`config.mk`:
```
export PLATFORM = asap7
export DESIGN_NAME = tag_store
export DESIGN_NICKNAME = d
export VERILOG_FILES = /design/src/rtl/tag_store.sv
export SDC_FILE = /design/constraint.sdc
export NUM_CORES = 1
export LEC_CHECK = 0
export BUFFER_PORTS_ARGS = -buffer_cell BUFx2_ASAP7_75t_R
export CORE_ASPECT_RATIO = 1.75
export CORE_UTILIZATION = 58
export CORNER = TC
export CTS_BUF_LIST = BUFx2_ASAP7_75t_R
export DETAILED_ROUTE_END_ITERATION = 7
export PLACE_DENSITY = 0.86
export REMOVE_ABC_BUFFERS = 1
export SLEW_MARGIN = 0
export SYNTH_ARGS = -nofsm -noshare
export SYNTH_HDL_FRONTEND = slang
export SYNTH_SLANG_ARGS = --single-unit
```
`constraint.sdc`:
```
# times in ps, capacitances in fF
create_clock -name clock_i -period 330 [get_ports clock_i]
set_input_delay 49.5 -clock clock_i [delete_from_list [all_inputs] [get_ports clock_i]]
set_output_delay 49.5 -clock clock_i [all_outputs]
set_load 5 [all_outputs]
```
`src/rtl/tag_store.sv`:
```
// Tag/valid store with a two-stage lookup pipeline and an invalidate-all sweep.
// Optional write-to-lookup forwarding enabled by TAG_STORE_BYPASS_EN.
module tag_store #(
   parameter int ADDR_BITS = 6,
   parameter int TAG_BITS  = 3
) (
   input  logic                 clock_i,
   input  logic                 reset_ni,
   input  logic                 lookup_i,
   input  logic [ADDR_BITS-1:0] index_i,
   input  logic [TAG_BITS-1:0]  tag_i,
   input  logic                 wr_i,
   input  logic [ADDR_BITS-1:0] wr_index_i,
   input  logic [TAG_BITS-1:0]  wr_tag_i,
   input  logic                 flush_i,
   output logic                 busy_o,
   output logic                 ack_o,
   output logic                 hit_o,
   output logic                 valid_o,
   output logic [TAG_BITS-1:0]  tag_o
);

   localparam int DEPTH = 1 << ADDR_BITS;

   typedef enum logic {FLUSH, IDLE} state_t;

   state_t               state_q, state_d;
   logic [ADDR_BITS-1:0] cnt_q, cnt_d;
   logic                 wr_en;

   logic [TAG_BITS-1:0]  tag_mem [DEPTH];
   logic [DEPTH-1:0]     valid_mem;

   logic                 s1_v;
   logic [ADDR_BITS-1:0] s1_idx;
   logic [TAG_BITS-1:0]  s1_tag;

   logic                 rd_valid;
   logic [TAG_BITS-1:0]  rd_tag;
   logic                 rd_hit;

   always_ff @(posedge clock_i or negedge reset_ni) begin
      if (!reset_ni) begin
         state_q <= FLUSH;
         cnt_q   <= '0;
      end else begin
         state_q <= state_d;
         cnt_q   <= cnt_d;
      end
   end

   always_comb begin
      state_d = state_q;
      cnt_d   = cnt_q;
      busy_o  = 1'b0;
      wr_en   = 1'b0;
      unique case (state_q)
         FLUSH: begin
            busy_o = 1'b1;
            cnt_d  = cnt_q + 1'b1;
            if (&cnt_q) state_d = IDLE;
         end
         IDLE: begin
            // a flush request drops any write issued alongside it
            if (flush_i) state_d = FLUSH;
            else         wr_en   = wr_i;
         end
         default: state_d = FLUSH;
      endcase
   end

   // sweep and writes never coincide, so one write port suffices
   always_ff @(posedge clock_i) begin
      if (busy_o) begin
         valid_mem[cnt_q] <= 1'b0;
      end else if (wr_en) begin
         valid_mem[wr_index_i] <= 1'b1;
         tag_mem[wr_index_i]   <= wr_tag_i;
      end
   end

   always_comb begin
      rd_valid = valid_mem[s1_idx];
      rd_tag   = tag_mem[s1_idx];
`ifdef TAG_STORE_BYPASS_EN
      if (wr_en && (wr_index_i == s1_idx)) begin
         rd_valid = 1'b1;
         rd_tag   = wr_tag_i;
      end
`endif
      rd_hit = rd_valid && (rd_tag == s1_tag);
   end

   always_ff @(posedge clock_i or negedge reset_ni) begin
      if (!reset_ni) begin
         s1_v    <= 1'b0;
         s1_idx  <= '0;
         s1_tag  <= '0;
         ack_o   <= 1'b0;
         hit_o   <= 1'b0;
         valid_o <= 1'b0;
         tag_o   <= '0;
      end else begin
         s1_v   <= lookup_i && !busy_o;
         s1_idx <= index_i;
         s1_tag <= tag_i;
         ack_o  <= s1_v;
         if (s1_v) begin
            hit_o   <= rd_hit;
            valid_o <= rd_valid;
            tag_o   <= rd_tag;
         end
      end
   end

endmodule

```
==> flow_metrics.py, run 1 <==
metrics = {
    "grt": {
        "track_usage_pct": 13.2,
        "grt_pass1_vias": 13000,
        "grt-ovfl-total": 0,
        "grt_max_degree": 42,
        "grt_pass1_wl_mm": 6.80,
    },
    "timing": {
        "fin_worst_skew_ps": 14.9,
        "hold_violations": 0,
        "setup_viol": 5,
        "hold_ws_ps": 3.38,
        "relSlewSlack_pct": 59.9,
        "max_freq_mhz": 2600,
        "fin_crit_sh_pct": 117,
        "fin_crit_ps": 385,
        "timing.final.ws_setup_ps": -54.5,
        "max_slew.worst_pin.slew_ps": 128,
        "slew_violations": 0,
        "rsz0062_at_grt": "true",
        "setup-tns-final_ps": -206,
    },
    "worst_hold_path": {
        "min_path_type": "in -> reg",
    },
    "route": {
        "wl_per_cell_microns": 2.55,
        "route.vias.total": 14300,
        "wl_m2_mm": 1.32,
        "first_pass_iters": 4,
        "dr_wl_m4_microns": 529,
        "route.m3.wl_mm": 2.63,
        "wl_mm": 4.73,
        "drc_errors": 0,
        "drt-initial-drc-count": 278,
        "drtAntennaViolNets": 0,
        "routed_via_density": 7.71,
    },
    "synth": {
        "synth_seq_cells": 279,
        "synth_xor_xnor_area_share_pct": 0.414,
        "synthAdderAreaFrac_pct": 0,
        "ys.flop_type": "DFFHQNx1",
        "synthMostInstantiatedCell": "DFFHQNx1",
        "syn_inst": 1527,
        "yosys.area.top_type": "DFFHQNx1",
        "synth_top_area_share_pct": 38.5,
        "synth.area.top_cells": "DFFHQNx1 39%, AO21x1 10%, NAND2x1 8.7%, NOR2x1 7.7%, OA211x2 6.0%",
        "synthSimpleGateAreaFrac_pct": 26.3,
        "synth_compound_area_share_pct": 22.3,
        "synth-seq-area-share_pct": 43.0,
        "syn_area_sq_um": 194,
        "synth_warnings": 1,
        "synth_commonest_cells": "256 x DFFHQNx1, 222 x AO21x1, 193 x NAND2x1",
        "async_reset_ff_share_pct": 8.24,
        "syn_avg_cell_area_sq_um": 0.127,
        "ys_types": 39,
        "synth_comb_area_leader": "simple AND/OR/NAND/NOR gates",
    },
    "placement": {
        "place_congestion": 0.620,
        "hpwl_mm": 3.15,
        "io_buffer_count": 29,
    },
    "setup_path": {
        "critPathSlowestCell": "DFFASRHQNx1",
        "crit_path_max_fanout": 6,
        "crit_buf_inv": 2,
        "start_kind": "flop",
        "regToRegSetupSlack_ps": -55,
        "worstPathRequired_ps": 420,
        "cp_cell_sequence": "BUFx3 > BUFx3 > AND2x4 > AO33x2 > OR4x1 > AND5x1 > AO31x2 > OA211x2 > AO32x1",
        "cpMostUsedCell": "BUFx3",
        "crit_cells": 9,
        "cp_slowest_stage_delay_ps": 81,
        "r2r_end": "hit_o",
        "crit_path_start": "s1_idx[1]",
        "cp-endpoint": "hit_o",
        "arrival_ps": 475,
        "worstRegToRegCells": 9,
        "r2r_start": "s1_idx[1]",
        "path_class": "reg -> reg",
        "end_kind": "flop",
        "crit_family": "compound AO/OA/AOI/OAI gates",
    },
    "layout": {
        "area_delta_synth_final_pct": 9.94,
        "diodes": 0,
        "nets": 1665,
        "drive_gt1_share_pct": 29.3,
    },
    "clocking": {
        "clock_path_buffers": 3,
        "clk_latency_ps": 106,
        "clockRootBuffer": "BUFx2",
        "cts_tree": "done",
        "htreeDepth": 2,
        "cts.clk_slew.worst_paths_ps": 28,
        "cts_buffers": 44,
        "cts_sinks": 279,
    },
    "pwr": {
        "p_leak_nw": 191,
        "p_per_area_nw_per_um2": 10400,
        "ir_worst_vdd_mv": 3.42,
    },
    "floorplan": {
        "core_sq_um": 331,
        "die_y_microns": 26.2,
        "io_pins": 30,
        "rows": 89,
        "dieArea_sq_um": 414,
        "start_util_pct": 58.5,
        "die_x_microns": 15.8,
    },
    "outcome": {
        "violations": "setup timing",
        "status": "finished with violations",
    },
    "flow_run": {
        "max_cap_viol_count": 0,
    },
}
[repair_timing]
action,4_1_cts,5_1_grt
pin swaps,6,10
gates resized for setup,31,19
setup buffers,11,2
cloned,4,10
endpoints found under the hold margin,52,7
setup endpoints to repair,5,5
hold buffers,46,3
[state kept, by name (all words and copies together) (netlist names)]
| signal | cells |
|---|---|
| state_q | 1 |
| valid_o | 1 |
| cnt_q | 6 |
| valid_mem | 64 |
| s1_tag | 3 |
| ack_o | 1 |
| s1_idx | 6 |
| tag_o | 3 |
| s1_v | 1 |
| tag_mem | 192 |
| hit_o | 1 |
[how the worst min path moves through the flow]
stage | depth (start not counted) | start | endpoint
finish | 3 | wr_tag_i[0] | tag_mem[49][0]
global route | 5 | index_i[2] | s1_idx[2]
CTS | 4 | reset_ni | cnt_q[0]
global placement | 1 | valid_mem[31] | valid_mem[31]
floorplan | 0 | reset_ni | ack_o
detailed placement | 1 | valid_mem[30] | valid_mem[30]
[power by group]
part | internal, W | total [W] | switching, W
Clock | 0.000223 | 0.000579 | 0.000356
Combinational | 0.000202 | 0.000494 | 0.000292
Sequential | 0.00109 | 0.00115 | 0.0000588
[cells in the final DEF, fill, tap and decap left out, types with 15 or more instances in the layout]
cell         instances
OR4x1               27
TIEHIx1             23
AOI22x1             16
BUFx6f              15
BUFx2              152
INVx1              136
AOI21x1             24
OR2x2               26
DFFHQNx1           256
BUFx3               42
NOR2x1             170
AND2x2              65
DFFASRHQNx1         23
NAND2x1            193
OA211x2            100
OA21x2              27
AO21x1             222
OR3x1               15
AND3x1              60
[worst register-to-register path, delay by kind of cell, from the launching register on]
family                 cells  stage delay (ps)
AND/OR/NAND/NOR            3              101
buffers and inverters      2               59
flip-flops                 1               81
AO/OA/AOI/OAI              4              131
[cells by family after synthesis]
kind of cell           Yosys count
other                            1
AND/OR/NAND/NOR                572
XOR/XNOR                         5
AO/OA/AOI/OAI                  418
buffers and inverters          252
flip-flops                     279
[layout make-up]
type	instances	area (sq um)
Tap cell	178	5.19
Timing Repair inverter	1	0.0583
Multi-Input combinational cell	1000	96.0
Inverter	139	6.21
Sequential cell	279	83.4
Tie cell	23	1.01
Fill cell	1565	118
Timing Repair Buffer	154	15.5
Clock buffer	74	5.39
Clock inverter	4	0.262
[through the flow]
step / total power [W] / setup slack [ps] / instances / instance area, sq um / util [%]
after global routing: 0.00226 / -60.6 / 1852 / 213 / 64.4
final: 0.00222 / -54.5 / 1852 / 213 / 64.4
after detailed placement: 0.00164 / -45.0 / 1698 / 199 / 60.0
after CTS: 0.00220 / -47.8 / 1837 / 211 / 63.7
after global placement: 0.00163 / -45.5 / 1698 / 199 / 60.0
after floorplan: 0.00152 / -634 / 1436 / 186 / -
[routing by layer]
| layer | up-vias | track usage, % |
|---|---|---|
| M3 | 1121 | 32.0 |
| M1 | 5318 | - |
| M2 | 7609 | 24.4 |
| M5 | 2 | 4.40 |
| M4 | 226 | 2.24 |
| M7 | - | 0 |
| M6 | 0 | 0 |
(Power assumes the default switching activity.)
==> inputs of run 2 (changes only) <==
- ABC_AREA: default -> 1
==> run 2 against run 1 <==
  * The flow still finishes with violations (setup timing)
  * Fmax grew 7.6%
  * Area after synthesis rose by 17%
  * Non-clock buffer count is 24 higher
  * Combinational power decreased by 47%
  * Total power is 18% lower
  * Die area rose by 15%
  * Worst hold slack gained 7.6 ps
  * Clock power increased by 1%
==> flow_metrics.py, run 2 <==
metrics = {
    "synth": {
        "syn_inst": 1849,
        "ys.flop_type": "DFFHQNx1",
        "synth.area.top_cells": "DFFHQNx1 33%, NOR2x1 11%, AO21x1 9.5%, OAI21x1 9.4%, AOI21x1 7.1%",
        "synth_commonest_cells": "286 x NOR2x1, 256 x DFFHQNx1, 244 x AO21x1",
        "ys_types": 35,
        "synth_warnings": 1,
        "async_reset_ff_share_pct": 8.24,
        "synth_top_area_share_pct": 33.1,
        "syn_avg_cell_area_sq_um": 0.122,
        "synthMostInstantiatedCell": "NOR2x1",
        "synth_seq_cells": 279,
        "syn_area_sq_um": 226,
        "yosys.area.top_type": "DFFHQNx1",
        "synth-seq-area-share_pct": 36.9,
    },
    "grt": {
        "grt_pass1_vias": 15200,
        "grt-ovfl-total": 0,
        "track_usage_pct": 13.1,
        "grt_pass1_wl_mm": 7.90,
        "grt_max_degree": 43,
    },
    "layout": {
        "reg_top3": "tag_mem (192), valid_mem (64)",
        "stdcell_area_sq_um": 242,
        "final_cell_mix": "280 x NOR2x1, 256 x DFFHQNx1, 244 x AO21x1, 231 x INVx1, 181 x OAI21x1",
        "layout_commonest_cell": "NOR2x1",
        "nets": 1980,
        "regMostFlops": "tag_mem",
        "diodes": 0,
        "fin_util_pct": 62.9,
        "area_delta_synth_final_pct": 7.29,
        "drive_gt1_share_pct": 19.2,
        "largest_reg_flops": 192,
        "fin_cells": 2182,
    },
    "timing": {
        "hold_violations": 0,
        "relSlewSlack_pct": 61.1,
        "max_freq_mhz": 2800,
        "slew_violations": 0,
        "rsz0062_at_grt": "true",
        "fin_crit_sh_pct": 108,
        "timing.final.ws_setup_ps": -27.3,
        "setup_viol": 5,
        "max_slew.worst_pin.slew_ps": 124,
        "fin_worst_skew_ps": 11.8,
        "fin_crit_ps": 357,
    },
    "clocking": {
        "clock_path_buffers": 3,
        "htreeDepth": 2,
        "cts_tree": "done",
        "cts_buffers": 45,
        "cts_sinks": 279,
        "clk_latency_ps": 105,
        "clockRootBuffer": "BUFx2",
        "cts.clk_slew.worst_paths_ps": 31,
    },
    "floorplan": {
        "die_y_microns": 28.1,
        "start_util_pct": 58.6,
        "die_x_microns": 16.9,
        "rows": 96,
        "io_pins": 30,
        "core_sq_um": 385,
        "dieArea_sq_um": 475,
    },
    "setup_path": {
        "arrival_ps": 441,
        "crit_path_max_fanout": 30,
        "r2r_end": "tag_o[1]",
        "end_kind": "flop",
        "cp_cell_sequence": "BUFx6f > BUFx12f > AOI211x1 > INVx1 > NAND2x1 > AOI21x1 > OAI21x1 > AOI21x1 > BUFx3 > OA21x2 > AO21x1",
        "path_class": "reg -> reg",
        "regToRegSetupSlack_ps": -27,
        "start_kind": "flop",
        "critPathSlowestCell": "DFFASRHQNx1",
        "worstRegToRegCells": 11,
        "worstPathRequired_ps": 413,
        "r2r_start": "s1_idx[0]",
        "cp_slowest_stage_delay_ps": 75,
        "cpMostUsedCell": "AOI21x1",
    },
    "route": {
        "first_pass_iters": 4,
        "drc_errors": 0,
        "drtAntennaViolNets": 0,
        "wl_mm": 5.18,
        "wl_per_cell_microns": 2.37,
        "routed_via_density": 7.40,
        "route.vias.total": 16100,
        "drt-initial-drc-count": 297,
    },
    "worst_hold_path": {
        "min_path_type": "in -> reg",
        "min_to": "s1_idx[1]",
        "worstHoldStart": "index_i[1]",
        "hold-path-cell-count": 5,
    },
    "placement": {
        "dp.cells": 2038,
        "dpl_cell_area_sq_um": 230,
        "hpwl_mm": 3.64,
        "place_ws_ps": -18.1,
        "io_buffer_count": 29,
        "place_congestion": 0.618,
    },
    "flow_run": {
        "max_cap_viol_count": 0,
    },
    "outcome": {
        "status": "finished with violations",
        "violations": "setup timing",
    },
    "pwr": {
        "p_per_area_nw_per_um2": 7500,
        "ir_worst_vdd_mv": 3.23,
        "p_leak_nw": 207,
    },
}
run 2: worst max-delay path by stage:
stage,from,slack (ps),endpoint
after global routing,s1_idx[0],-26,tag_o[1]
after CTS,s1_idx[0],-12,hit_o
after global placement,s1_idx[1],-19,hit_o
final,s1_idx[0],-27,tag_o[1]
after detailed placement,s1_idx[1],-18,hit_o
after floorplan,s1_idx[0],-978,hit_o
run 2: cell type report:
class / count / area, sq um
Timing Repair Buffer: 178 / 17.7
Timing Repair inverter: 3 / 0.248
Sequential cell: 279 / 83.4
Multi-Input combinational cell: 1187 / 118
Clock buffer: 71 / 5.18
Clock inverter: 9 / 0.569
Tie cell: 23 / 1.01
Inverter: 240 / 10.8
Tap cell: 192 / 5.60
Fill cell: 1898 / 143
run 2: power breakdown:
group | leakage [nW] | internal (W) | switching, W
logic | 143 | 0.0000953 | 0.000166
registers | 58.5 | 0.000966 | 0.00000251
clock network | 5.38 | 0.000219 | 0.000368
total | 207 | 0.00128 | 0.000537
run 2: worst max-delay path: cells and delay by family (launching register included):
kind / cells / cell delay (ps)
AOI/OAI and AO/OA: 6 / 122
buffers and inverters: 4 / 101
DFF: 1 / 75
and+or+nand+nor: 1 / 13
run 2: logic make-up (layout without fill, tap and decap cells):
family	count (synthesis)	in the layout	synth area share, %
AO/OA/AOI/OAI	645	645	30.5
AND/OR/NAND/NOR	539	539	21.3
buffers and inverters	382	501	11.0
flip-flops	279	279	36.9
XOR/XNOR	3	3	0.213
other	1	23	0.0194
run 2: metal layers:
layer	global-route usage, %	up-vias	wire length (microns)
M7	0	-	0
M5	4.29	0	234
M6	0	0	0
M4	2.14	154	568
M3	30.4	1071	2870
M1	-	6208	-
M2	26.0	8707	1510
run 2: through the flow:
stage               setup TNS, ps  power, W  hold slack [ps]
floorplan                  -37593   0.00122             28.3
global placement            -27.6   0.00125             52.2
detailed placement          -32.1   0.00125             52.7
CTS                         -24.4   0.00181            0.777
global route                -93.3   0.00186             2.23
finish                      -94.9   0.00182             11.0
run 2: what timing repair did:
item / CTS / global route
gates cloned: 3 / 0
pin swaps: 5 / 4
hold buffers: 49 / 7
endpoints found under the hold margin: 62 / 11
setup buffers: 5 / 0
setup endpoints to repair: 5 / 5
resized for setup: 15 / 4
==> inputs of run 3 (changes only) <==
- CORE_UTILIZATION: 58 -> 57
- CTS_BUF_LIST: BUFx2_ASAP7_75t_R -> default
- PLACE_DENSITY: 0.86 -> 0.85
- SLEW_MARGIN: 0 -> default
==> run 3 against run 2 <==
  * Wire length decreased by 1.1%
  * Clock power increased by 18%
  * Highest routed layer unchanged
  * Total power increased by 6.1%
  * Register-to-register slack improved by 4 ps
  * Largest power group unchanged
  * Count of clock-buffer cells in the layout decreased by 47
  * Combinational power about the same
  * First-iteration DRC count increased by 14%
  * The flow still finishes with violations (setup timing)
  * Critical path type unchanged
  * Sequential share of layout area increased by 0.10 points
  * Worst setup slack improved by 4.1 ps
  * Fmax increased by 1.2%
==> flow_metrics.py, run 3 (synthesized netlist as in run 2, its figures left out) <==
metrics = {
    "placement": {
        "place_congestion": 0.635,
        "hpwl_mm": 3.68,
        "io_buffer_count": 29,
        "dp.cells": 2044,
    },
    "setup_path": {
        "path_class": "reg -> reg",
        "cp_cell_sequence": "BUFx6f > BUFx12f > OR2x2 > NAND3x1 > NAND2x1 > AOI21x1 > OAI21x1 > AOI21x1 > INVx1 > AOI21x1 > OAI21x1 > OAI21x1",
        "crit_path_max_fanout": 25,
        "critPathSlowestCell": "DFFASRHQNx1",
        "worstPathRequired_ps": 394,
        "cp_slowest_stage_delay_ps": 67,
        "start_kind": "flop",
        "arrival_ps": 417,
        "regToRegSetupSlack_ps": -23,
        "crit_family": "compound AO/OA/AOI/OAI gates",
        "crit_buf_inv": 3,
        "end_kind": "flop",
    },
    "floorplan": {
        "core_sq_um": 393,
        "io_pins": 30,
        "start_util_pct": 57.4,
        "dieArea_sq_um": 483,
        "die_y_microns": 28.3,
        "die_x_microns": 17.0,
        "rows": 97,
    },
    "grt": {
        "grt_util_m4_pct": 1.45,
        "grt_pass1_wl_mm": 7.80,
        "track_usage_pct": 12.8,
        "busiest_layer": "M3",
        "grt_pass1_vias": 14700,
        "m2_usage_pct": 26.4,
        "grt_max_degree": 46,
        "grt-ovfl-total": 0,
        "grt_util_m3_pct": 29.8,
    },
    "pwr": {
        "ir_worst_vdd_mv": 5.30,
        "p_per_area_nw_per_um2": 7990,
        "p_leak_nw": 210,
        "finalPower_w": 0.00193,
    },
    "layout": {
        "nets": 1929,
        "regMostFlops": "tag_mem",
        "final_cell_mix": "281 x NOR2x1, 256 x DFFHQNx1, 244 x AO21x1, 231 x INVx1, 181 x OAI21x1",
        "diodes": 0,
        "fin_cells": 2109,
        "area_delta_synth_final_pct": 6.97,
        "fill_cells": 1903,
        "layout_commonest_cell": "NOR2x1",
        "reg_top3": "tag_mem (192), valid_mem (64)",
        "drive_gt1_share_pct": 16.0,
        "largest_reg_flops": 192,
    },
    "timing": {
        "max_slew.worst_pin.slew_ps": 132,
        "setup_viol": 4,
        "fin_crit_sh_pct": 107,
        "rsz0062_at_grt": "true",
        "timing.final.ws_setup_ps": -23.2,
        "setup-tns-final_ps": -57.5,
        "fin_worst_skew_ps": 11.6,
        "relSlewSlack_pct": 58.7,
        "max_freq_mhz": 2830,
        "hold_violations": 0,
        "slew_violations": 0,
        "fin_crit_ps": 353,
    },
    "route": {
        "drt-initial-drc-count": 340,
        "drtAntennaViolNets": 0,
        "first_pass_iters": 4,
        "wl_per_cell_microns": 2.43,
        "drc_errors": 0,
        "wl_mm": 5.13,
        "route.vias.total": 16000,
        "routed_via_density": 7.58,
    },
    "clocking": {
        "cts_sinks": 279,
        "cts_buffers": 15,
        "clockRootBuffer": "BUFx8",
        "htreeDepth": 1,
        "clk_latency_ps": 89,
        "cts.clk_slew.worst_paths_ps": 22,
        "clock_path_buffers": 3,
        "cts_tree": "done",
    },
    "worst_hold_path": {
        "min_path_type": "in -> reg",
    },
    "outcome": {
        "violations": "setup timing",
        "status": "finished with violations",
    },
    "flow_run": {
        "max_cap_viol_count": 0,
    },
}
-- run 3: repair_timing --
| action | CTS | global route |
|---|---|---|
| endpoints found under the setup margin | 4 | 5 |
| cloned | 0 | 1 |
| gates resized for setup | 6 | 23 |
| setup buffers | 3 | 2 |
| hold endpoints to repair | 34 | 0 |
| hold buffers | 34 | 0 |
| pin swaps | 1 | 9 |
-- run 3: final cells by class --
class | count | area, sq um | share of cell area (%)
timing repair buffer | 160 | 17.1 | 7.08
clock inverter | 2 | 0.219 | 0.0906
multi-input combinational | 1187 | 118 | 48.8
sequential | 279 | 83.4 | 34.5
clock buffer | 24 | 5.55 | 2.30
inverter | 240 | 10.8 | 4.48
tie | 23 | 1.01 | 0.417
tap | 194 | 5.66 | 2.34
-- run 3: per-layer routing --
| metal | wire [microns] | part of all wire, % |
|---|---|---|
| M2 | 1500 | 29 |
| M5 | 196 | 3.8 |
| M7 | 0 | 0 |
| M3 | 2850 | 56 |
| M4 | 576 | 11 |
| M6 | 0 | 0 |
-- run 3: metrics by stage --
stage / util [%] / area (sq um) / setup WS (ps) / hold slack, ps
after floorplan: - / 213 / -978 / 28.3
after global placement: 58.7 / 231 / -10.9 / 52.0
after detailed placement: 58.7 / 231 / -12.3 / 53.1
after CTS: 61.0 / 240 / -11.3 / 1.10
after global routing: 61.4 / 241 / -28.5 / 1.53
final: 61.4 / 241 / -23.2 / 3.20
-- run 3: worst paths after layout --
kind                         startpoint  cells after the start        endpoint
setup / recovery              s1_idx[0]                     12           hit_o
hold / removal              wr_tag_i[1]                      2  tag_mem[44][1]
setup reg to reg              s1_idx[0]                     12           hit_o
hold reg to reg            valid_mem[1]                      1    valid_mem[1]
max in group asynchronous      reset_ni                      5        cnt_q[0]
min in group asynchronous      reset_ni                      4            s1_v
-- run 3: worst reg2reg max path: cells and delay by family (launching register included) --
kind / cells / stage delay (ps)
simple gates: 3 / 74
flops: 1 / 67
compound gates: 6 / 112
buf+inv: 3 / 75
-- run 3: power by group --
part           leakage, nW  switching (W)  internal, W
clock network         8.67       0.000344     0.000349
registers             58.5     0.00000168     0.000972
logic                  143       0.000167    0.0000946
total                  210       0.000513      0.00142
